### config.mk
export PLATFORM = ihp-sg13g2
export DESIGN_NAME = mem_arbiter
export DESIGN_NICKNAME = d
export VERILOG_FILES = /design/src/rtl/mem_arbiter.sv
export SDC_FILE = /design/constraint.sdc
export NUM_CORES = 1
export LEC_CHECK = 0
export CELL_PAD_IN_SITES_DETAIL_PLACEMENT = 1
export CELL_PAD_IN_SITES_GLOBAL_PLACEMENT = 1
export CORE_UTILIZATION = 35
export CTS_CLUSTER_SIZE = 5
export DETAILED_ROUTE_END_ITERATION = 6
export DONT_BUFFER_PORTS = 1
export HOLD_SLACK_MARGIN = 0.03
export PLACE_DENSITY_LB_ADDON = 0.1
export SLEW_MARGIN = 20
export SYNTH_ARGS = -nofsm -noshare
export SYNTH_HDL_FRONTEND = slang
export SYNTH_SLANG_ARGS = --single-unit
### constraint.sdc
create_clock -name clk -period 1.3 [get_ports clk]
set_input_delay 0.26 -clock clk [delete_from_list [all_inputs] [get_ports clk]]
set_output_delay 0.26 -clock clk [all_outputs]
set_load 0.02 [all_outputs]
### src/rtl/mem_arbiter.sv
// Two-port arbiter/sequencer for the single-ported data memory: fetch (read-only)
// and load/store share the memory through a fixed IDLE -> ISSUE -> RESP sequence.
module mem_arbiter #(
    parameter int unsigned STARVE_LIMIT = 4
) (
    input  logic        clk,
    input  logic        resetn,
    input  logic        if_req,
    input  logic [31:0] if_addr,
    output logic        if_ack,
    output logic [31:0] if_rdata,
    output logic        if_err,
    input  logic        ls_req,
    input  logic [31:0] ls_addr,
    input  logic [3:0]  ls_wstrb,
    input  logic [31:0] ls_wdata,
    output logic        ls_ack,
    output logic [31:0] ls_rdata,
    output logic        ls_err,
    output logic        mem_en,
    output logic [7:0]  mem_addr,
    output logic [3:0]  mem_wen,
    output logic [31:0] mem_wdata,
    input  logic [31:0] mem_rdata,
    output logic        grant
);

    localparam logic [3:0] LIMIT = 4'(STARVE_LIMIT);

    typedef enum logic [1:0] {
        IDLE,
        ISSUE,
        RESP
    } state_t;

    state_t      state_q, state_d;
    logic        grant_q, grant_d;
    logic [7:0]  addr_q, addr_d;
    logic [3:0]  wen_q, wen_d;
    logic [31:0] wdata_q, wdata_d;
    logic        err_q, err_d;
    logic [3:0]  starve_q, starve_d;
    logic        pick_ls;
    logic        rd_ok;

    // Byte offset within the word is the requester's concern.
    logic unused_addr_bits;
    assign unused_addr_bits = ^{if_addr[1:0], ls_addr[1:0]};

    always_ff @(posedge clk or negedge resetn) begin
        if (!resetn) begin
            state_q  <= IDLE;
            grant_q  <= 1'b0;
            addr_q   <= '0;
            wen_q    <= '0;
            wdata_q  <= '0;
            err_q    <= 1'b0;
            starve_q <= '0;
        end else begin
            state_q  <= state_d;
            grant_q  <= grant_d;
            addr_q   <= addr_d;
            wen_q    <= wen_d;
            wdata_q  <= wdata_d;
            err_q    <= err_d;
            starve_q <= starve_d;
        end
    end

    always_comb begin
        state_d  = state_q;
        grant_d  = grant_q;
        addr_d   = addr_q;
        wen_d    = wen_q;
        wdata_d  = wdata_q;
        err_d    = err_q;
        starve_d = starve_q;
        pick_ls  = ls_req && !(if_req && starve_q == LIMIT);
        unique case (state_q)
            IDLE: begin
                if (if_req || ls_req) begin
                    state_d = ISSUE;
                    grant_d = pick_ls;
                    if (pick_ls) begin
                        addr_d  = ls_addr[9:2];
                        wen_d   = ls_wstrb;
                        wdata_d = ls_wdata;
                        err_d   = |ls_addr[31:10];
                    end else begin
                        addr_d  = if_addr[9:2];
                        wen_d   = '0;
                        wdata_d = '0;
                        err_d   = |if_addr[31:10];
                    end
                    // Count only load/store wins that left fetch waiting.
                    if (pick_ls && if_req)
                        starve_d = (starve_q == LIMIT) ? LIMIT : starve_q + 4'd1;
                    else
                        starve_d = '0;
                end
            end
            ISSUE:   state_d = RESP;
            RESP:    state_d = IDLE;
            default: state_d = IDLE;
        endcase
    end

    assign rd_ok = !err_q && (wen_q == 4'b0000);

    always_comb begin
        mem_en    = 1'b0;
        mem_addr  = '0;
        mem_wen   = '0;
        mem_wdata = '0;
        if_ack    = 1'b0;
        if_rdata  = '0;
        if_err    = 1'b0;
        ls_ack    = 1'b0;
        ls_rdata  = '0;
        ls_err    = 1'b0;
        if (state_q == ISSUE) begin
            mem_en    = !err_q;
            mem_addr  = addr_q;
            mem_wen   = err_q ? 4'b0000 : wen_q;
            mem_wdata = wdata_q;
        end
        // Read data is taken straight from the memory in its valid cycle.
        if (state_q == RESP) begin
            if (grant_q) begin
                ls_ack   = 1'b1;
                ls_err   = err_q;
                ls_rdata = rd_ok ? mem_rdata : '0;
            end else begin
                if_ack   = 1'b1;
                if_err   = err_q;
                if_rdata = rd_ok ? mem_rdata : '0;
            end
        end
    end

    assign grant = grant_q;

endmodule
==> flow_summary_export.csv, run 1 <==
group,metric,value,unit
status,status,"finished with violations",
status,violations,"negative setup slack",
final_layout,register_area,2553,um^2
setup_path,cp_data_arrival_time,1.15,ns
sta,relSlewSlack,91.84,%
setup_path,cp_max_fo,5,
run,cap_viol_max_count,0,
clocking,cts_tree,"done",
final_layout,stdcell_count,404,
synth,synth_flop_cell,"dfrbpq_1",
sta,finalSetupTns,-4.327,ns
sta,post-route-min-period,1.410,ns
synth,synth_seq_area_share,45.54,%
die,dieArea,26060,um^2
die,ioPinCount,250,
synth,synth_area,5594,um^2
die,die_h,161.4,um
detailed_routing,antenna_left,0,
die,die_w,161.4,um
synth,synthDistinctLibCells,27,
setup_path,cp_num_buf_inv,2,
sta,max_slew.worst_pin.slew,0.2047,ns
place,portBuffers,0,
setup_path,path_cells,"nor4_2 > nor2b_2 > and2_2 > buf_8 > buf_1 > and2_2",
final_layout,multiInputGateArea,2611,um^2
clocking,root_buffer,"buf_4",
clocking,clock_sinks,52,
sta,setup_viol,64,
sta,fin_skew,0.007822,ns
final_layout,syn_to_final_growth,12.03,%
synth,netlist_instances,366,
sta,final.setup.worst_slack,-0.1101,ns
final_layout,drive_above_1_share,36.14,%
setup_path,cp_top_family,"simple AND/OR/NAND/NOR gates",
setup_path,cpMostUsedCell,"and2_2",
sta,hold_viol,0,
detailed_routing,drtPass1Iterations,4,
clocking,clock_latency,0.23,ns
detailed_routing,post_drt_wl_per_cell,36.22,um
final_layout,fillers,1105,
power_and_ir_drop,irDropWorstVdd,13.55,mV
sta,fmax,709.2,MHz
die,initial_utilization,35.66,%
place,place_hpwl,11900,um
synth,synth_warnings,1,
setup_path,reg2reg_from,"starve_q[0]$_DFFE_PN0P_",
place,dp.cells,383,
power_and_ir_drop,powerDensity,952.0,nW/um^2
detailed_routing,vias,2439,
grt,grt_max_degree,53,
grt,grt_usage,7.215,%
setup_path,reg2regPathDepth,5,
setup_path,rr_endpoint,"wdata_q[15]$_DFFE_PN0P_",
synth,ys_ff_latch,52,
synth,syn-mean-instance-area,15.28,um^2
sta,finalMaxSlewViolations,0,
clocking,cts_buffer_depth,2,
detailed_routing,finalWirelength,14630,um
sta,rsz0062_at_grt,"yes",
die,core.rowCount,33,
clocking,path_clk_slew,0.05,ns
clocking,cts-buffers-inserted,9,
sta,fanout_violations,0,
detailed_routing,drt_iter0_drc,106,
place,place.gp.congestion,0.6298,
setup_path,endpoint_kind,"primary output",
grt,overflow,0,
power_and_ir_drop,p_leak,597.5,nW
synth,synth_fp_nets,502,
clocking,htree_levels,3,
sta,timing.final.crit_share,108.5,%
setup_path,worstPathRequired,1.04,ns
setup_path,path_class,"reg2out",
final_layout,diodes,0,
setup_path,cp_slowest_cell,"dfrbpq_2",
setup_path,crit_path_start_kind,"register",
die,coreArea,15690,um^2
worst_hold_path,holdCritPathClass,"in2async",
grt,grt_first_pass_wirelength,20870,um
grt,grt_pass1_vias,2625,
setup_path,r2r_setup_slack,0.16,ns
final_layout,nets,538,
grt,antenna_found_initial,0,
setup_path,crit_path_max_incr_delay,0.19,ns
detailed_routing,vias_per_cell,6.037,
die,tap_cells,0,
detailed_routing,drcViolationCount,0,
-- repair_timing --
item	in CTS	in global routing
setup buffers	5	4
endpoints found under the setup margin	100	112
gates cloned	0	0
pin swaps	47	14
hold buffers	0	0
gates resized for setup	97	39
-- layer usage --
metal / global-route usage (%) / wire length [um] / share of wire [%] / vias to the layer above
Metal5: 0 / 0 / 0 / -
Metal4: 0 / 68 / 0.46 / 0
Metal3: 11.83 / 6792 / 46 / 12
Metal2: 17.68 / 7771 / 53 / 1150
Metal1: - / - / - / 1277
-- Yosys cell counts, types with 2 or more instances --
master	instances	area (um^2)
and2_1	113	1025
dfrbpq_1	52	2547
o21ai_1	40	362.9
nand2_1	39	283.0
inv_1	37	201.4
mux2_1	16	290.3
buf_8	13	306.6
nor4_1	12	130.6
buf_1	8	58.06
a21o_1	4	50.80
nor2_1	4	29.03
nand2b_1	3	27.22
nand3_1	3	27.22
nand4_1	3	32.66
nor2b_1	3	27.22
buf_4	2	29.03
nor2b_2	2	25.40
nor3_1	2	18.14
or4_1	2	29.03
-- metrics by stage --
step                      setup WS (ns)  utilization (%)  instance area (um^2)  power (mW)  hold slack (ns)
after CTS                       -0.1314            38.68                  6067       5.923           0.1165
after global placement          0.04271            35.59                  5583       5.106           0.2702
after floorplan                  0.1537                -                  5594       4.714           0.2614
final                           -0.1101            39.95                  6267       5.966           0.1227
after detailed placement        -0.1305            35.68                  5597       5.149           0.2754
after global routing            -0.2138            39.95                  6267       6.333          0.09107
-- registers in the layout, summed over array words and instances, names as in the netlist --
| name | count |
|---|---|
| wen_q | 4 |
| err_q | 1 |
| wdata_q | 32 |
| starve_q | 4 |
| state_q | 2 |
| grant | 1 |
| addr_q | 8 |
-- power by group --
group | internal (mW) | switching, mW
registers | 3.20 | 0.243
clock network | 0.265 | 0.370
logic | 0.855 | 1.03
total | 4.32 | 1.65
-- logic make-up (layout without fill, tap and decap cells) --
family	count (synthesis)	after routing	share of synthesized area, %
and+or+nand+nor	189	189	30.33
buffers and inverters	63	101	11.13
DFF	52	52	45.54
AOI/OAI and AO/OA	46	46	7.817
muxes	16	16	5.190
-- worst reg2reg max path: stages, from the launching register on --
cell and delay [ns]:
dfrbpq_1 0.26, or4_1 0.17, nand3_1 0.15, buf_2 0.15, buf_1 0.16, o21ai_1 0.11
-- cell usage in the layout, fill, tap and decap left out --
master    count
nand2_1      39
and2_1       17
nand2_2       1
buf_4        15
nand2b_1      2
buf_16        4
nor4_2        1
dfrbpq_1     49
dfrbpq_2      3
a21oi_1       1
buf_1        20
a221oi_1      1
inv_2         1
buf_2         9
inv_4         1
o21ai_1      40
inv_1        41
or4_1         2
nor2_1        4
nand4_1       3
nor3_1        2
nand3_1       3
nand2b_2      1
and2_2       96
a21o_1        4
nor2b_1       1
buf_8        10
nor2b_2       4
or2_1         1
mux2_1       16
nor4_1       12
-- cell type report --
cell class / instances / area share (%)
Timing Repair Buffer: 49 / 11.67
Clock buffer: 9 / 2.085
Inverter: 39 / 3.503
Multi-Input combinational cell: 251 / 41.66
Sequential cell: 52 / 40.74
Clock inverter: 4 / 0.3474
-- worst max-delay path by stage --
| stage | from | slack, ns | cells past startpoint | to |
|---|---|---|---|---|
| 6_report | wen_q[3]$_DFFE_PN0P_ | -0.11 | 6 | if_rdata[6] |
| 5_1_grt | err_q$_DFFE_PN0P_ | -0.21 | 6 | if_rdata[6] |
| 4_1_cts | err_q$_DFFE_PN0P_ | -0.13 | 6 | if_rdata[17] |
| 3_5_place_dp | state_q[1]$_DFFE_PN0P_ | -0.13 | 7 | mem_wdata[30] |
| 3_3_place_gp | wen_q[3]$_DFFE_PN0P_ | 0.04 | 6 | if_rdata[30] |
| 2_1_floorplan | state_q[1]$_DFFE_PN0P_ | 0.15 | 6 | if_rdata[10] |
Power figures use the tool's default switching activity.
==> run 2: changes to the inputs <==
--- a/config.mk
+++ b/config.mk
@@ -7,7 +7,7 @@
 export LEC_CHECK = 0
 export CELL_PAD_IN_SITES_DETAIL_PLACEMENT = 1
 export CELL_PAD_IN_SITES_GLOBAL_PLACEMENT = 1
-export CORE_UTILIZATION = 35
+export CORE_UTILIZATION = 45
 export CTS_CLUSTER_SIZE = 5
 export DETAILED_ROUTE_END_ITERATION = 6
 export DONT_BUFFER_PORTS = 1
==> run 2 against run 1 <==
Effect of this change: the run still ends with negative setup slack unresolved; clock-buffer cell count unchanged; cell area up 4.3%; critical path type unchanged; register-to-register slack worse by 0.10 ns; clock skew fell by 0.0026 ns; clock power down 2%; total power is 5.0% higher; via count grew 0.74%; sequential power hardly changed; global-route usage up 1.8 points; critical path depth is 1 higher; die area shrank 18%.
==> flow_summary_export.csv, run 2 (synthesis gave the netlist of run 1 again) <==
group,metric,value,unit
run,cap_viol_max_count,0,
sta,fmax,700.7,MHz
die,initial_utilization,46.02,%
detailed_routing,post_drt_wl_per_cell,35.48,um
final_layout,layout_common_cells,"and2_2, dfrbpq_1, inv_1",
final_layout,drive_above_1_share,41.06,%
final_layout,fin_area,6534,um^2
die,coreArea,12150,um^2
power_and_ir_drop,power,6.266,mW
sta,timing.final.crit_share,109.8,%
detailed_routing,finalWirelength,14690,um
status,violations,"negative setup slack",
power_and_ir_drop,p_leak,363.5,nW
setup_path,crit_path_max_incr_delay,0.20,ns
sta,rsz0062_at_grt,"yes",
die,die_h,146.5,um
final_layout,final_core_utilization,53.75,%
sta,finalMaxSlewViolations,0,
setup_path,cp_slowest_cell,"dfrbpq_2",
grt,antenna_found_initial,0,
die,tap_cells,0,
place,place_area,5668,um^2
setup_path,path_class,"reg2out",
worst_hold_path,holdCritPathClass,"in2async",
die,core.rowCount,29,
sta,setup_viol,77,
sta,whs,0.1252,ns
grt,grt_usage,8.985,%
die,dieArea,21460,um^2
grt,grt_max_degree,53,
detailed_routing,vias,2457,
sta,hold_viol,0,
clocking,cts_hold_buf,0,
clocking,cts_buffer_depth,2,
power_and_ir_drop,powerDensity,959.0,nW/um^2
sta,max_slew.worst_pin.slew,0.2072,ns
grt,grt_pass1_vias,2680,
final_layout,regMostFlops,"wdata_q",
sta,fin_skew,0.005215,ns
setup_path,path_cells,"nor4_2 > nor2b_2 > and2_2 > buf_8 > buf_16 > buf_16 > and2_2",
setup_path,r2r_setup_slack,0.06,ns
setup_path,worstSetupEndpoint,"if_rdata[11]",
clocking,root_buffer,"buf_4",
setup_path,crit_path_start_kind,"register",
die,die_w,146.5,um
setup_path,worstPathRequired,1.04,ns
detailed_routing,drt_iter0_drc,112,
sta,finalSetupTns,-5.427,ns
power_and_ir_drop,irDropWorstVdd,8.632,mV
detailed_routing,antenna_left,0,
clocking,htree_levels,3,
clocking,clock_sinks,52,
setup_path,path_depth,7,
setup_path,crit_start,"wen_q[1]$_DFFE_PN0P_",
setup_path,endpoint_kind,"primary output",
setup_path,reg2reg_from,"state_q[1]$_DFFE_PN0P_",
final_layout,largest_reg_flops,32,
detailed_routing,vias_per_cell,5.935,
setup_path,cp_top_family,"simple AND/OR/NAND/NOR gates",
detailed_routing,drtPass1Iterations,4,
final_layout,final_common_cell,"and2_2",
final_layout,diodes,0,
place,place_hpwl,11930,um
sta,relSlewSlack,91.74,%
sta,post-route-min-period,1.427,ns
final_layout,syn_to_final_growth,16.80,%
setup_path,cp_max_fo,8,
sta,fanout_violations,0,
grt,overflow,0,
status,status,"finished with violations",
clocking,cts-buffers-inserted,9,
place,place.gp.congestion,0.6572,
grt,grt_first_pass_wirelength,21290,um
clocking,cts_tree,"done",
die,ioPinCount,250,
clocking,path_clk_slew,0.05,ns
setup_path,cp_data_arrival_time,1.17,ns
detailed_routing,drcViolationCount,0,
setup_path,rr_endpoint,"wdata_q[23]$_DFFE_PN0P_",
sta,final.setup.worst_slack,-0.1272,ns
place,portBuffers,0,
final_layout,reg_top3,"wdata_q (32), addr_q (8)",
final_layout,nets,548,
setup_path,reg2regPathDepth,8,
setup_path,cp_num_buf_inv,3,
clocking,clock_latency,0.23,ns
## run 2: cell count changes in the layout (fill, tap and decap cells not counted), sizes merged
cell,delta
buf,+10
## run 2: what timing repair did
action	CTS	global route
setup buffers	8	5
pin swaps	52	32
endpoints found under the setup margin	106	108
resized for setup	93	73
## run 2: final cells by class
cell class	count	area (um^2)
Fill cell	823	5621
Multi-Input combinational cell	251	2642
Sequential cell	52	2555
Timing Repair Buffer	59	965.3
Inverter	39	219.5
Clock buffer	9	130.6
Clock inverter	4	21.77
## run 2: worst register-to-register path, delay by kind of cell, from the launching register on
| family | cells | stage delay [ns] |
|---|---|---|
| and+or+nand+nor | 2 | 0.25 |
| buffers and inverters | 5 | 0.55 |
| AOI/OAI and AO/OA | 1 | 0.13 |
| DFF | 1 | 0.19 |
## run 2: stage by stage
stage / setup WS [ns] / cells
6_report: -0.1272 / 414
5_1_grt: -0.2296 / 414
4_1_cts: -0.1435 / 409
3_5_place_dp: 0.02157 / 388
3_3_place_gp: 0.05399 / 388
2_1_floorplan: 0.1537 / 366
## run 2: where the power goes
part / switching, mW / internal [mW] / total (mW)
combinational: 1.10 / 1.09 / 2.19
sequential: 0.247 / 3.20 / 3.45
clock: 0.357 / 0.265 / 0.622
## run 2: worst min path at each step
stage | from | end | slack [ns] | cells past startpoint
after floorplan | wdata_q[10]$_DFFE_PN0P_ | wdata_q[10]$_DFFE_PN0P_ | 0.26 | 2
after global placement | wdata_q[0]$_DFFE_PN0P_ | wdata_q[0]$_DFFE_PN0P_ | 0.27 | 2
after detailed placement | wdata_q[15]$_DFFE_PN0P_ | wdata_q[15]$_DFFE_PN0P_ | 0.28 | 2
after CTS | ls_wdata[1] | wdata_q[1]$_DFFE_PN0P_ | 0.12 | 2
after global routing | ls_wdata[4] | wdata_q[4]$_DFFE_PN0P_ | 0.10 | 2
final | resetn | state_q[1]$_DFFE_PN0P_ | 0.13 | 0
## run 2: routing by layer
metal   wire length, um  part of all wire (%)  track usage, %
Metal2             8135                    55           23.11
Metal3             6519                    44           13.95
Metal4               33                  0.22               0
Metal5                0                     0               0
==> run 3: changes to the inputs <==
--- a/config.mk
+++ b/config.mk
@@ -13,7 +13,8 @@
 export DONT_BUFFER_PORTS = 1
 export HOLD_SLACK_MARGIN = 0.03
 export PLACE_DENSITY_LB_ADDON = 0.1
-export SLEW_MARGIN = 20
+export SKIP_LAST_GASP = 1
+export SLEW_MARGIN = 15
 export SYNTH_ARGS = -nofsm -noshare
 export SYNTH_HDL_FRONTEND = slang
 export SYNTH_SLANG_ARGS = --single-unit
==> run 3 against run 2 <==
Effect of this change: the flow still finishes with violations (negative setup slack); via count rose by 0.24%; cell area is 0.36% lower; non-clock buffer count unchanged; clock skew hardly changed; sequential share of layout area rose by 0.14 points; total power down 0.22%; combinational power about the same.
==> flow_summary_export.csv, run 3 (synthesis gave the netlist of run 1 again) <==
group,metric,value,unit
die,die_w,146.5,um
grt,grt.busiest_layer,"Metal2",
final_layout,largest_reg_flops,32,
sta,post-route-min-period,1.428,ns
clocking,cts_tree,"done",
clocking,cts-buffers-inserted,9,
setup_path,reg2regPathDepth,8,
final_layout,diodes,0,
detailed_routing,finalWirelength,14700,um
sta,hold_viol,0,
sta,setup_viol,77,
clocking,clock_latency,0.23,ns
detailed_routing,vias,2463,
final_layout,drive_above_1_share,38.65,%
final_layout,syn_to_final_growth,16.38,%
final_layout,final_common_cell,"and2_2",
grt,grt_pass1_vias,2680,
final_layout,final_core_utilization,53.56,%
die,coreArea,12150,um^2
setup_path,cp_data_arrival_time,1.17,ns
sta,whs,0.1251,ns
power_and_ir_drop,p_leak,363.3,nW
final_layout,layout_common_cells,"and2_2, dfrbpq_1, inv_1",
grt,grt_usage,8.985,%
sta,fmax,700.5,MHz
run,cap_viol_max_count,0,
grt,use_metal3,13.95,%
setup_path,cp_max_fo,8,
clocking,htree_levels,3,
setup_path,worstPathRequired,1.04,ns
power_and_ir_drop,power,6.252,mW
final_layout,fillers,827,
clocking,root_buffer,"buf_4",
sta,rsz0062_at_grt,"yes",
setup_path,path_class,"reg2out",
detailed_routing,vias_per_cell,5.949,
place,place_hpwl,11930,um
final_layout,register_area,2555,um^2
final_layout,regMostFlops,"wdata_q",
sta,relSlewSlack,91.73,%
clocking,path_clk_slew,0.05,ns
die,ioPinCount,250,
sta,max_slew.worst_pin.slew,0.2073,ns
grt,antenna_found_initial,0,
setup_path,reg2reg_from,"state_q[1]$_DFFE_PN0P_",
setup_path,crit_start,"wen_q[1]$_DFFE_PN0P_",
die,dieArea,21460,um^2
place,portBuffers,0,
sta,fin_skew,0.005190,ns
grt,metal4_usage,0,%
detailed_routing,drcViolationCount,0,
power_and_ir_drop,irDropWorstVdd,8.651,mV
detailed_routing,drtPass1Iterations,4,
clocking,clock_sinks,52,
place,place.gp.congestion,0.6572,
sta,timing.final.crit_share,109.8,%
setup_path,endpoint_kind,"primary output",
final_layout,nets,548,
grt,grt_first_pass_wirelength,21290,um
setup_path,rr_endpoint,"wdata_q[23]$_DFFE_PN0P_",
final_layout,multiInputGateArea,2624,um^2
setup_path,r2r_setup_slack,0.06,ns
die,die_h,146.5,um
sta,final.setup.worst_slack,-0.1276,ns
worst_hold_path,holdCritPathClass,"in2async",
status,status,"finished with violations",
die,core.rowCount,29,
die,initial_utilization,46.02,%
clocking,cts_hold_buf,0,
detailed_routing,drt_iter0_drc,104,
sta,fanout_violations,0,
sta,finalMaxSlewViolations,0,
final_layout,reg_top3,"wdata_q (32), addr_q (8)",
place,preCtsSetupSlack,0.02157,ns
grt,grt_max_degree,53,
clocking,cts_buffer_depth,2,
die,tap_cells,0,
power_and_ir_drop,powerDensity,960.3,nW/um^2
status,violations,"negative setup slack",
detailed_routing,antenna_left,0,
grt,grt_use_metal2,23.11,%
detailed_routing,post_drt_wl_per_cell,35.51,um
setup_path,crit_path_start_kind,"register",
grt,overflow,0,
==> run 3: changes by cell type in the layout (fill, tap and decap cells not counted) <==
cell | before | now
and2_1 | 2 | 12
and2_2 | 111 | 101
buf_2 | 10 | 11
buf_4 | 13 | 12
==> run 3: cell type report <==
type,count,share of cell area (%)
clock buffer,9,2.007
clock inverter,4,0.3344
sequential,52,39.24
inverter,39,3.372
timing repair buffer,59,14.74
multi-input combinational,251,40.30
==> run 3: report_power, final <==
group	total, mW	internal [mW]	switching, mW
clock network	0.624	0.265	0.359
logic	2.18	1.07	1.10
registers	3.45	3.20	0.247
==> run 3: how the worst max path moves through the flow <==
stage	end	slack [ns]	cells past startpoint
global route	ls_rdata[13]	-0.23	7
global placement	ls_rdata[13]	0.05	7
floorplan	if_rdata[10]	0.15	6
detailed placement	if_rdata[16]	0.02	7
CTS	if_rdata[16]	-0.14	7
finish	if_rdata[11]	-0.13	7
==> run 3: metal layers <==
metal	part of all wire, %	vias up	wire, um
Metal1	-	1290	-
Metal2	56	1166	8161
Metal3	44	7	6513
Metal4	0.17	0	25
Metal5	0	-	0
==> run 3: critical path: stages (launching register included) <==
cell and delay (ns):
dfrbpq_2 0.20, nor4_2 0.13, nor2b_2 0.14, and2_2 0.13, buf_8 0.08, buf_16 0.07
buf_16 0.07, and2_2 0.13
==> run 3: timing repair <==
item,4_1_cts,5_1_grt
setup buffers,8,5
endpoints found under the setup margin,106,108
gates resized for setup,91,64
pin swaps,52,33
==> run 3: through the flow <==
stage	setup TNS (ns)	std cells	area [um^2]
after floorplan	0	366	5594
after global placement	0	388	5668
after detailed placement	0	388	5668
after CTS	-6.369	409	6165
after global routing	-16.25	414	6510
final	-5.654	414	6510
